### config.mk
export PLATFORM = ihp-sg13g2
export DESIGN_NAME = mux_arb4
export DESIGN_NICKNAME = d
export VERILOG_FILES = /design/src/rtl/mux_arb4_pkg.sv /design/src/rtl/lane_fifo.sv /design/src/rtl/mux_arb4.sv
export SDC_FILE = /design/constraint.sdc
export NUM_CORES = 1
export LEC_CHECK = 0
export ABC_CLOCK_PERIOD_IN_PS = 2280
export BUFFER_PORTS_ARGS = -buffer_cell sg13g2_buf_4
export CAP_MARGIN = 20
export CORE_AREA = 18 18 312 315
export CTS_BUF_LIST = sg13g2_buf_8
export CTS_CLUSTER_SIZE = 6
export DETAILED_ROUTE_END_ITERATION = 8
export DIE_AREA = 0 0 330 333
export PLACE_DENSITY_LB_ADDON = 0.05
export SYNTH_ARGS = -nofsm -noshare
export SYNTH_HDL_FRONTEND = slang
export SYNTH_HIERARCHICAL = 1
export SYNTH_SLANG_ARGS = --single-unit
### constraint.sdc
create_clock -name clk -period 2.28 [get_ports clk]
set_input_delay 0.342 -clock clk [delete_from_list [all_inputs] [get_ports clk]]
set_output_delay 0.342 -clock clk [all_outputs]
set_load 0.05 [all_outputs]
### src/rtl/mux_arb4_pkg.sv
// Shared types, constants and the round-robin pick function for the mux_arb4 lane merger.
package mux_arb4_pkg;

    localparam int unsigned DATA_W_DEFAULT = 12;
    localparam int unsigned CLASS_W        = 2;
    localparam int unsigned NUM_LANES      = 4;

    typedef logic [CLASS_W-1:0] class_t;

    // Search order is last+1, last+2, last+3, last; iterating from the lowest priority
    // upward lets the highest-priority non-empty lane overwrite the result last.
    function automatic class_t rr_pick(input class_t last, input logic [NUM_LANES-1:0] req);
        class_t idx;
        class_t win;
        win = last;
        for (int i = NUM_LANES; i >= 1; i--) begin
            idx = last + class_t'(i);
            if (req[idx]) begin
                win = idx;
            end
        end
        return win;
    endfunction

endpackage

### src/rtl/lane_fifo.sv
// Per-lane FIFO: power-of-two depth, naturally wrapping pointers, count one bit wider than them.
module lane_fifo #(
    parameter int unsigned DATA_W = 12,
    parameter int unsigned DEPTH  = 4
) (
    input  logic              clk_i,
    input  logic              rst_i,
    input  logic              push_i,
    input  logic              pop_i,
    input  logic [DATA_W-1:0] din_i,
    output logic [DATA_W-1:0] dout_o,
    output logic              empty_o,
    output logic              full_o
);

    localparam int unsigned PtrW = $clog2(DEPTH);

    logic [DATA_W-1:0] mem_q [DEPTH];
    logic [PtrW-1:0]   wr_ptr_q, wr_ptr_d;
    logic [PtrW-1:0]   rd_ptr_q, rd_ptr_d;
    logic [PtrW:0]     cnt_q, cnt_d;
    logic              do_push;
    logic              do_pop;

    assign empty_o = (cnt_q == '0);
    assign full_o  = (cnt_q == (PtrW+1)'(DEPTH));
    assign do_push = push_i && !full_o;
    assign do_pop  = pop_i && !empty_o;
    assign dout_o  = mem_q[rd_ptr_q];

    always_comb begin
        wr_ptr_d = wr_ptr_q;
        rd_ptr_d = rd_ptr_q;
        cnt_d    = cnt_q;
        if (do_push) begin
            wr_ptr_d = wr_ptr_q + PtrW'(1);
        end
        if (do_pop) begin
            rd_ptr_d = rd_ptr_q + PtrW'(1);
        end
        case ({do_push, do_pop})
            2'b10:   cnt_d = cnt_q + (PtrW+1)'(1);
            2'b01:   cnt_d = cnt_q - (PtrW+1)'(1);
            default: cnt_d = cnt_q;
        endcase
    end

    always_ff @(posedge clk_i or posedge rst_i) begin
        if (rst_i) begin
            wr_ptr_q <= '0;
            rd_ptr_q <= '0;
            cnt_q    <= '0;
        end else begin
            wr_ptr_q <= wr_ptr_d;
            rd_ptr_q <= rd_ptr_d;
            cnt_q    <= cnt_d;
        end
    end

    // Storage needs no reset: a slot is only read after it has been written.
    always_ff @(posedge clk_i) begin
        if (do_push) begin
            mem_q[wr_ptr_q] <= din_i;
        end
    end

endmodule

### src/rtl/mux_arb4.sv
// Four-lane round-robin merger producing a lane-tagged output stream (class_o = source lane;
// `class` is a reserved word). Define MUX_ARB4_DROP_CNT_EN to add the saturating drop_cnt output.
module mux_arb4
    import mux_arb4_pkg::*;
#(
    parameter int unsigned DATA_W = DATA_W_DEFAULT,
    parameter int unsigned DEPTH  = 4
) (
    input  logic               clk,
    input  logic               reset,
    input  logic [DATA_W-1:0]  data_in0,
    input  logic [DATA_W-1:0]  data_in1,
    input  logic [DATA_W-1:0]  data_in2,
    input  logic [DATA_W-1:0]  data_in3,
    input  logic               valid_0,
    input  logic               valid_1,
    input  logic               valid_2,
    input  logic               valid_3,
    output logic               ready_0,
    output logic               ready_1,
    output logic               ready_2,
    output logic               ready_3,
    output logic [DATA_W-1:0]  data_out,
    output logic [CLASS_W-1:0] class_o,
`ifdef MUX_ARB4_DROP_CNT_EN
    output logic [7:0]         drop_cnt,
`endif
    output logic               valid_out
);

    logic [DATA_W-1:0]    lane_din  [NUM_LANES];
    logic [DATA_W-1:0]    lane_dout [NUM_LANES];
    logic [NUM_LANES-1:0] lane_valid;
    logic [NUM_LANES-1:0] lane_push;
    logic [NUM_LANES-1:0] lane_pop;
    logic [NUM_LANES-1:0] lane_empty;
    logic [NUM_LANES-1:0] lane_full;
    logic [NUM_LANES-1:0] lane_req;
    logic                 any_req;
    class_t               winner;

    logic [DATA_W-1:0]    data_out_q, data_out_d;
    class_t               class_q, class_d;
    logic                 valid_q, valid_d;
    class_t               last_q, last_d;

    assign lane_din[0] = data_in0;
    assign lane_din[1] = data_in1;
    assign lane_din[2] = data_in2;
    assign lane_din[3] = data_in3;

    assign lane_valid = {valid_3, valid_2, valid_1, valid_0};
    assign {ready_3, ready_2, ready_1, ready_0} = ~lane_full;
    assign lane_push  = lane_valid & ~lane_full;

    for (genvar g = 0; g < NUM_LANES; g++) begin : g_lane
        lane_fifo #(
            .DATA_W (DATA_W),
            .DEPTH  (DEPTH)
        ) u_fifo (
            .clk_i   (clk),
            .rst_i   (reset),
            .push_i  (lane_push[g]),
            .pop_i   (lane_pop[g]),
            .din_i   (lane_din[g]),
            .dout_o  (lane_dout[g]),
            .empty_o (lane_empty[g]),
            .full_o  (lane_full[g])
        );
    end

    // Only registered FIFO state feeds the arbiter, so same-edge pushes wait a cycle.
    assign lane_req = ~lane_empty;
    assign any_req  = |lane_req;
    assign winner   = rr_pick(last_q, lane_req);

    always_comb begin
        lane_pop = '0;
        if (any_req) begin
            lane_pop[winner] = 1'b1;
        end
    end

    always_comb begin
        data_out_d = data_out_q;
        class_d    = class_q;
        valid_d    = 1'b0;
        last_d     = last_q;
        if (any_req) begin
            data_out_d = lane_dout[winner];
            class_d    = winner;
            valid_d    = 1'b1;
            last_d     = winner;
        end
    end

    always_ff @(posedge clk or posedge reset) begin
        if (reset) begin
            data_out_q <= '0;
            class_q    <= '0;
            valid_q    <= 1'b0;
            last_q     <= class_t'(NUM_LANES - 1);
        end else begin
            data_out_q <= data_out_d;
            class_q    <= class_d;
            valid_q    <= valid_d;
            last_q     <= last_d;
        end
    end

    assign data_out  = data_out_q;
    assign class_o   = class_q;
    assign valid_out = valid_q;

`ifdef MUX_ARB4_DROP_CNT_EN
    logic [7:0]           drop_cnt_q, drop_cnt_d;
    logic [NUM_LANES-1:0] lane_drop;
    logic [8:0]           drop_sum;

    assign lane_drop = lane_valid & lane_full;

    // Nine bits hold 255 + 4 without wrapping before the saturation test.
    always_comb begin
        drop_sum = {1'b0, drop_cnt_q};
        for (int i = 0; i < NUM_LANES; i++) begin
            drop_sum = drop_sum + 9'(lane_drop[i]);
        end
        drop_cnt_d = (drop_sum > 9'd255) ? 8'hFF : drop_sum[7:0];
    end

    always_ff @(posedge clk or posedge reset) begin
        if (reset) begin
            drop_cnt_q <= '0;
        end else begin
            drop_cnt_q <= drop_cnt_d;
        end
    end

    assign drop_cnt = drop_cnt_q;
`endif

endmodule

==> results of run 1 <==
-- area by class of cell --
cell class              instances  area (µm²)  area share (%)
clock buffers                  50        1180            4.78
multi-input cells             556        8600            34.9
repair buffers                152        1710            6.92
flip-flops and latches        237       11600            47.1
inverters                      32         174           0.706
tie cells                     192        1390            5.65
-- sequential cells by signal (all words and copies together), names as in the netlist --
signal / count
g_lane.u_fifo/mem_q: 192
valid_out: 1
g_lane.u_fifo/cnt_q: 12
g_lane.u_fifo/wr_ptr_q: 8
last_q: 2
g_lane.u_fifo/rd_ptr_q: 8
class_o: 2
data_out: 12
-- routing by layer --
metal	track usage, %	part of all wire [%]	vias up
Metal1	-	-	3924
Metal2	12.0	53	3298
Metal3	9.06	47	31
Metal4	0	0.44	0
Metal5	0	0	-
-- power by group --
| part | internal, W | switching [W] |
|---|---|---|
| Clock | 0.00161 | 0.00119 |
| Combinational | 0.00344 | 0.00289 |
| Sequential | 0.00857 | 0.000929 |
| Total | 0.0136 | 0.00502 |
-- critical path, delay by kind of cell (launching register included) --
kind | cells | cell delay [ns]
AO/OA/AOI/OAI | 2 | 0.23
flip-flops | 1 | 0.25
AND/OR/NAND/NOR | 7 | 1.40
-- layout by cell type (no fill, tap or decap), types with 5 or more instances in the layout --
master	instances
nand3_1	12
mux2_1	188
nor3_1	13
buf_8	53
mux2_2	9
a221oi_1	15
nor2_2	8
and4_1	5
nand2b_1	14
buf_2	14
or3_1	11
buf_1	62
o21ai_1	37
a21o_1	16
inv_1	32
or2_1	12
xnor2_1	12
nand2_2	8
a21oi_2	5
mux4_1	48
nor2_1	23
tiehi	192
nand2_1	26
buf_4	73
nand4_1	14
nand3b_1	10
dfrbpq_1	237
a21oi_1	24
nor2b_1	30
-- through the flow --
step / util, % / hold slack [ns] / instance area, µm²
after floorplan: - / 0.278 / 22800
after global placement: 27.1 / 0.299 / 23500
after detailed placement: 27.1 / 0.299 / 23500
after CTS: 28.5 / 0.198 / 24700
after global routing: 28.5 / 0.186 / 24700
final: 28.5 / 0.250 / 24700
-- path summary, 6_finish.rpt --
check                                             startpoint                            to  slack [ns]  cells after the start
min in group asynchronous                              reset  g_lane[0].u_fifo/wr_ptr_q[0]        0.47                      2
max in group asynchronous                              reset                   data_out[3]        1.40                      4
worst max-delay path               g_lane[1].u_fifo/cnt_q[2]     g_lane[2].u_fifo/cnt_q[1]        0.26                      9
worst min-delay path                             data_in2[6]  g_lane[2].u_fifo/mem_q[0][6]        0.25                      2
worst min register to register  g_lane[1].u_fifo/wr_ptr_q[0]  g_lane[1].u_fifo/wr_ptr_q[0]        0.31                      1
worst max register to register     g_lane[1].u_fifo/cnt_q[2]     g_lane[2].u_fifo/cnt_q[1]        0.26                      9
-- cell families (layout without fill, tap and decap cells) --
family	count (synthesis)	in the layout
buffers and inverters	90	234
multiplexers	245	245
XOR/XNOR	16	16
flip-flops	237	237
other	4	192
AND/OR/NAND/NOR	197	197
AO/OA/AOI/OAI	98	98
==> results.md, run 1 <==
- Worst Skew: just over 0.008 ns
- Setup_tns: 0 ns
- Leak Pwr: ~4000 nW
- Worst-path clk slew: 0.03 ns
- YS warnings: 7
- Compound-Gate Fraction of Synth Area: under 10%
- Leading area contributor after synthesis: dfrbpq_1
- ANT cells: 0
- Layout area overhead: 15.2%
- Register bit total from synthesis: ~240
- Clock latency on the worst-skew pair: 0.30 ns
- Placed Cells incl. Taps: between 1000 and 1500
- Max-cap viol count: 0
- Main area contributors after synthesis: dfrbpq_1 (54%), mux2_1 (16%), mux4_1 (8.5%)
- Final RePlAce weighted congestion: 0.463
- Share of cells above drive strength 1: between 10% and 20%
- Commonest cells post-synth: dfrbpq_1 (237), mux2_1 (188), mux4_1 (48)
- H-tree levels: 3
- Die area: roughly 110000 µm²
- Pins Over Slew Limit: 0
- Register area share after synthesis: approximately 54%
- Clk buf depth: 3
- Mux cell area share after synthesis: 25.3%
- Row count: 78
- Main flop type after synthesis: dfrbpq_1
- Power consumption: ~0.019 W
- Avg Cell Area, Syn: ~24 µm²
- Result of the run: finished clean
- Initial Util: between 20% and 30%
- Root Buffer: buf_8
- Number of port buffers: 72
- # hold bufs at CTS: 0
- Startpoint types: register
- Worst path arrival time: around 2.2 ns
- Routed length on Metal3: roughly 20000 µm
- Peak VDD IR: 7730 µV
- Largest net degree at the start of global routing: 9
- NumNets Final: about 1300
- Metal4 WL: roughly 190 µm
- FMAX: 495 MHz
- WL/cell: 35.4 µm
- Period utilization: slightly below 90%
- Vias per cell: between 5 and 6
- Num CTS Buffers: 49
- Combinational family with the most area after synthesis: multiplexers
- Remaining antenna violation count: 0
- Count leader, synth: dfrbpq_1
- Mapped Cells: between 800 and 900
- Simple logic cell fraction of the synthesized area: ~9%
- Vias: between 7000 and 8000
- HP Class: input pin to register
- Critical path's slowest cell: nor3_1
- CP Data Required Time: roughly 2.5 ns
- Synth top area share: a little over half
- Place WS: ~0.27 ns
- Min Tclk post-route: between 2 and 2.5 ns
- Worst slew margin: between 80% and 90%
- Worst-Margin Slew: 0.456 ns
- Chip Width: 330 µm
- Final setup fails: 0
- Final setup slack of the worst path: ~0.26 ns
- Core ar.: between 80000 and 90000 µm²
- Unique cell type count in the Yosys netlist: 37
- Critical path fanouts, max: 8
- Well Taps: 0
- CTS tree: built
- First-pass GRT wire length: roughly 63000 µm
- CTS sink cnt: between 200 and 250
- Total gr overflow: 0
- Fin cells: around 1200
- Filler instances: between 5000 and 6000
- Post-synthesis xor/xnor area fraction: 1.09%
- Gr usage total: between 5 and 6%
- Endpoint class of the critical path: register
- DRT Wirelength: roughly 43000 µm
- DRT Metal2 WL: ~23000 µm
- PostCTS Resize Cnt: 0
- Worst path max stage delay: roughly 0.41 ns
- Endpoints failing hold: 0
- Syn Std Cell Area: ~21000 µm²
- Vert. Die Dim: about 330 µm
- Crit path cell chain: nor3_1 > nand3b_1 > nand3_1 > nand3_1 > nand2_1 > nor3_1 > nor2b_1 > a221oi_1 > a21oi_1
- 1st-pass router iterations: 4
- 1st-iter DRT viols: roughly 240
- IO Pins: 73
- Vias in the first global route: ~8000
- Residual DRC: 0
- Critical path type: register to register
- Initial antenna violation count: 0
- PwrDens: between 700 and 800 nW/µm²
- Post-CTS Setup Inserts: 0
- HPWL after DPL: around 32000 µm
- Max-fanout violation count: 0
- RSZ-0062 raised after global routing: no
Note: power is estimated with default switching activity, not from simulation.
==> inputs of run 2 (changes only) <==
--- a/config.mk
+++ b/config.mk
@@ -8,11 +8,11 @@
 export ABC_CLOCK_PERIOD_IN_PS = 2280
 export BUFFER_PORTS_ARGS = -buffer_cell sg13g2_buf_4
 export CAP_MARGIN = 20
-export CORE_AREA = 18 18 312 315
+export CORE_AREA = 22 22 214 217
 export CTS_BUF_LIST = sg13g2_buf_8
 export CTS_CLUSTER_SIZE = 6
 export DETAILED_ROUTE_END_ITERATION = 8
-export DIE_AREA = 0 0 330 333
+export DIE_AREA = 0 0 236 239
 export PLACE_DENSITY_LB_ADDON = 0.05
 export SYNTH_ARGS = -nofsm -noshare
 export SYNTH_HDL_FRONTEND = slang
==> run 2 against run 1 <==
Effect of this change: non-clock buffer count is 8 lower; cell count is 0.66% lower; routed wire length is 20% lower; total power is 2.2% lower; sequential power hardly changed; maximum frequency is 3.2% higher; die area is 49% lower; highest routed layer unchanged; sequential cell count stayed put; final area is 0.49% lower; clock power is 4% lower; utilization is 38 points higher; first-iteration DRC count is 36% higher.
==> results.md, run 2 (synthesized netlist as in run 1, its figures left out) <==
- Power consumption: 0.0182 W (-2.2%)
- Cell area after layout: 24500 µm² (-0.49%)
- Vert. Die Dim: 239 µm (-28%)
- CP Data Required Time: 2.42 ns (-0.03 ns)
- Residual DRC: 0 (unchanged)
- Remaining antenna violation count: 0 (unchanged)
- Gr usage total: 8.20% (+3.0 points)
- Endpoint class of the critical path: register
- Worst slew margin: 83.9% (+2.0 points)
- HP Class: input pin to register
- Startpoint types: register
- Critical path type: register to register
- RSZ-0062 raised after global routing: no
- Placed Area: 23400 µm² (-0.51%)
- Vias: 7296 (+0.59%)
- 1st-pass router iterations: 4 (unchanged)
- 1st-iter DRT viols: 324 (+36%)
- Min Tclk post-route: 1.96 ns (-0.0631 ns)
- Most frequent cells in the layout: dfrbpq_1 (237), tiehi (192), mux2_1 (188)
- Root Buffer: buf_8
- Commonest non-fill, non-tap cell in the layout: dfrbpq_1
- Placed Cells incl. Taps: 1161 (-0.68%)
- Peak VDD IR: 10100 µV (+31%)
- HPWL after DPL: 26300 µm (-17%)
- Worst Skew: 0.00632 ns (-0.00196 ns)
- Initial antenna violation count: 0 (unchanged)
- ANT cells: 0 (unchanged)
- DRT Wirelength: 34700 µm (-20%)
- Vias per cell: 6.02 (+1.3%)
- CTS sink cnt: 237 (unchanged)
- Die area: 56400 µm² (-49%)
- Core ar.: 36900 µm² (-57%)
- Largest Register: g_lane.u_fifo/mem_q
- Row count: 51 (-35%)
- Clock latency on the worst-skew pair: 0.28 ns (-0.02 ns)
- Share of cells above drive strength 1: 14.1% (-0.48 points)
- Layout area overhead: 14.7%
- FMAX: 511 MHz (+3.2%)
- Num CTS Buffers: 49 (unchanged)
- PostCTS Resize Cnt: 0 (unchanged)
- Max-fanout violation count: 0 (unchanged)
- H-tree levels: 3 (unchanged)
- Period utilization: 85.9% (-2.8 points)
- Vias in the first global route: 7802 (-1.8%)
- Setup_tns: 0 ns (unchanged)
- WHS: 0.263 ns (+0.0132 ns)
- Result of the run: finished clean
- Initial Util: 58.0% (+33 points)
- IO Pins: 73 (unchanged)
- Fin cells: 1211 (-0.66%)
- Worst-Margin Slew: 0.405 ns (-0.0511 ns)
- Pins Over Slew Limit: 0 (unchanged)
- NumNets Final: 1266 (-0.63%)
- Endpoints failing hold: 0 (unchanged)
- Max-cap viol count: 0 (unchanged)
- Max reg flops: 192 (unchanged)
- Final RePlAce weighted congestion: 0.494 (+6.7%)
- First-pass GRT wire length: 54000 µm (-15%)
- PwrDens: 743 nW/µm² (-1.7%)
- Clk buf depth: 3 (unchanged)
- Final setup fails: 0 (unchanged)
- Critical path fanouts, max: 8 (unchanged)
- WL/cell: 28.7 µm (-19%)
- Worst path arrival time: 2.10 ns (-0.09 ns)
- # hold bufs at CTS: 0 (unchanged)
- Number of port buffers: 72 (unchanged)
- Post-CTS Setup Inserts: 0 (unchanged)
- Worst-path clk slew: 0.03 ns (about the same)
- Well Taps: 0 (unchanged)
- Leak Pwr: 932 nW (-77%)
- Largest net degree at the start of global routing: 9 (unchanged)
- CTS tree: built
- Total gr overflow: 0 (unchanged)
- Chip Width: 236 µm (-28%)
[run 2: cell count changes in the layout (fill, tap and decap cells not counted), sizes merged]
| cell | change |
|---|---|
| buf | -8 |
[run 2: final timing paths]
path	depth (start not counted)	slack [ns]	from	end
worst max-delay path	8	0.32	g_lane[3].u_fifo/cnt_q[2]	g_lane[1].u_fifo/cnt_q[2]
worst min-delay path	2	0.26	data_in3[11]	g_lane[3].u_fifo/mem_q[3][11]
worst max register to register	8	0.32	g_lane[3].u_fifo/cnt_q[2]	g_lane[1].u_fifo/cnt_q[2]
worst min register to register	1	0.30	g_lane[3].u_fifo/wr_ptr_q[0]	g_lane[3].u_fifo/wr_ptr_q[0]
max in group asynchronous	3	1.58	reset	last_q[1]
min in group asynchronous	2	0.38	reset	data_out[2]
[run 2: power breakdown]
| part | total, W | switching (W) | internal, W |
|---|---|---|---|
| clock network | 0.00270 | 0.00109 | 0.00161 |
| registers | 0.00948 | 0.000910 | 0.00857 |
| logic | 0.00606 | 0.00268 | 0.00338 |
| total | 0.0182 | 0.00468 | 0.0136 |
[run 2: through the flow]
stage	setup WS (ns)	utilization, %
floorplan	0.439	-
global placement	0.408	63.3
detailed placement	0.365	63.3
CTS	0.338	66.5
global route	0.0742	66.5
finish	0.322	66.5
[run 2: area by class of cell]
cell class                      instances  area [µm²]
Fill cell                            1734       12400
Sequential cell                       237       11600
Multi-Input combinational cell        556        8600
Timing Repair Buffer                  144        1590
Tie cell                              192        1390
Clock buffer                           50        1180
Inverter                               32         174
[run 2: routing by layer]
| metal | wire, µm | GRT usage (%) |
|---|---|---|
| Metal2 | 18600 | 20.3 |
| Metal3 | 15400 | 13.2 |
| Metal4 | 667 | 0.0230 |
| Metal5 | 0 | 0 |
[run 2: critical path: stages (launching register included)]
cell and delay, ns:
dfrbpq_1 0.26, nor3_1 0.31, inv_1 0.24, nand3_1 0.17, and4_1 0.21, nor2b_1 0.24
nor2b_1 0.17, and4_1 0.14, nor3_1 0.09
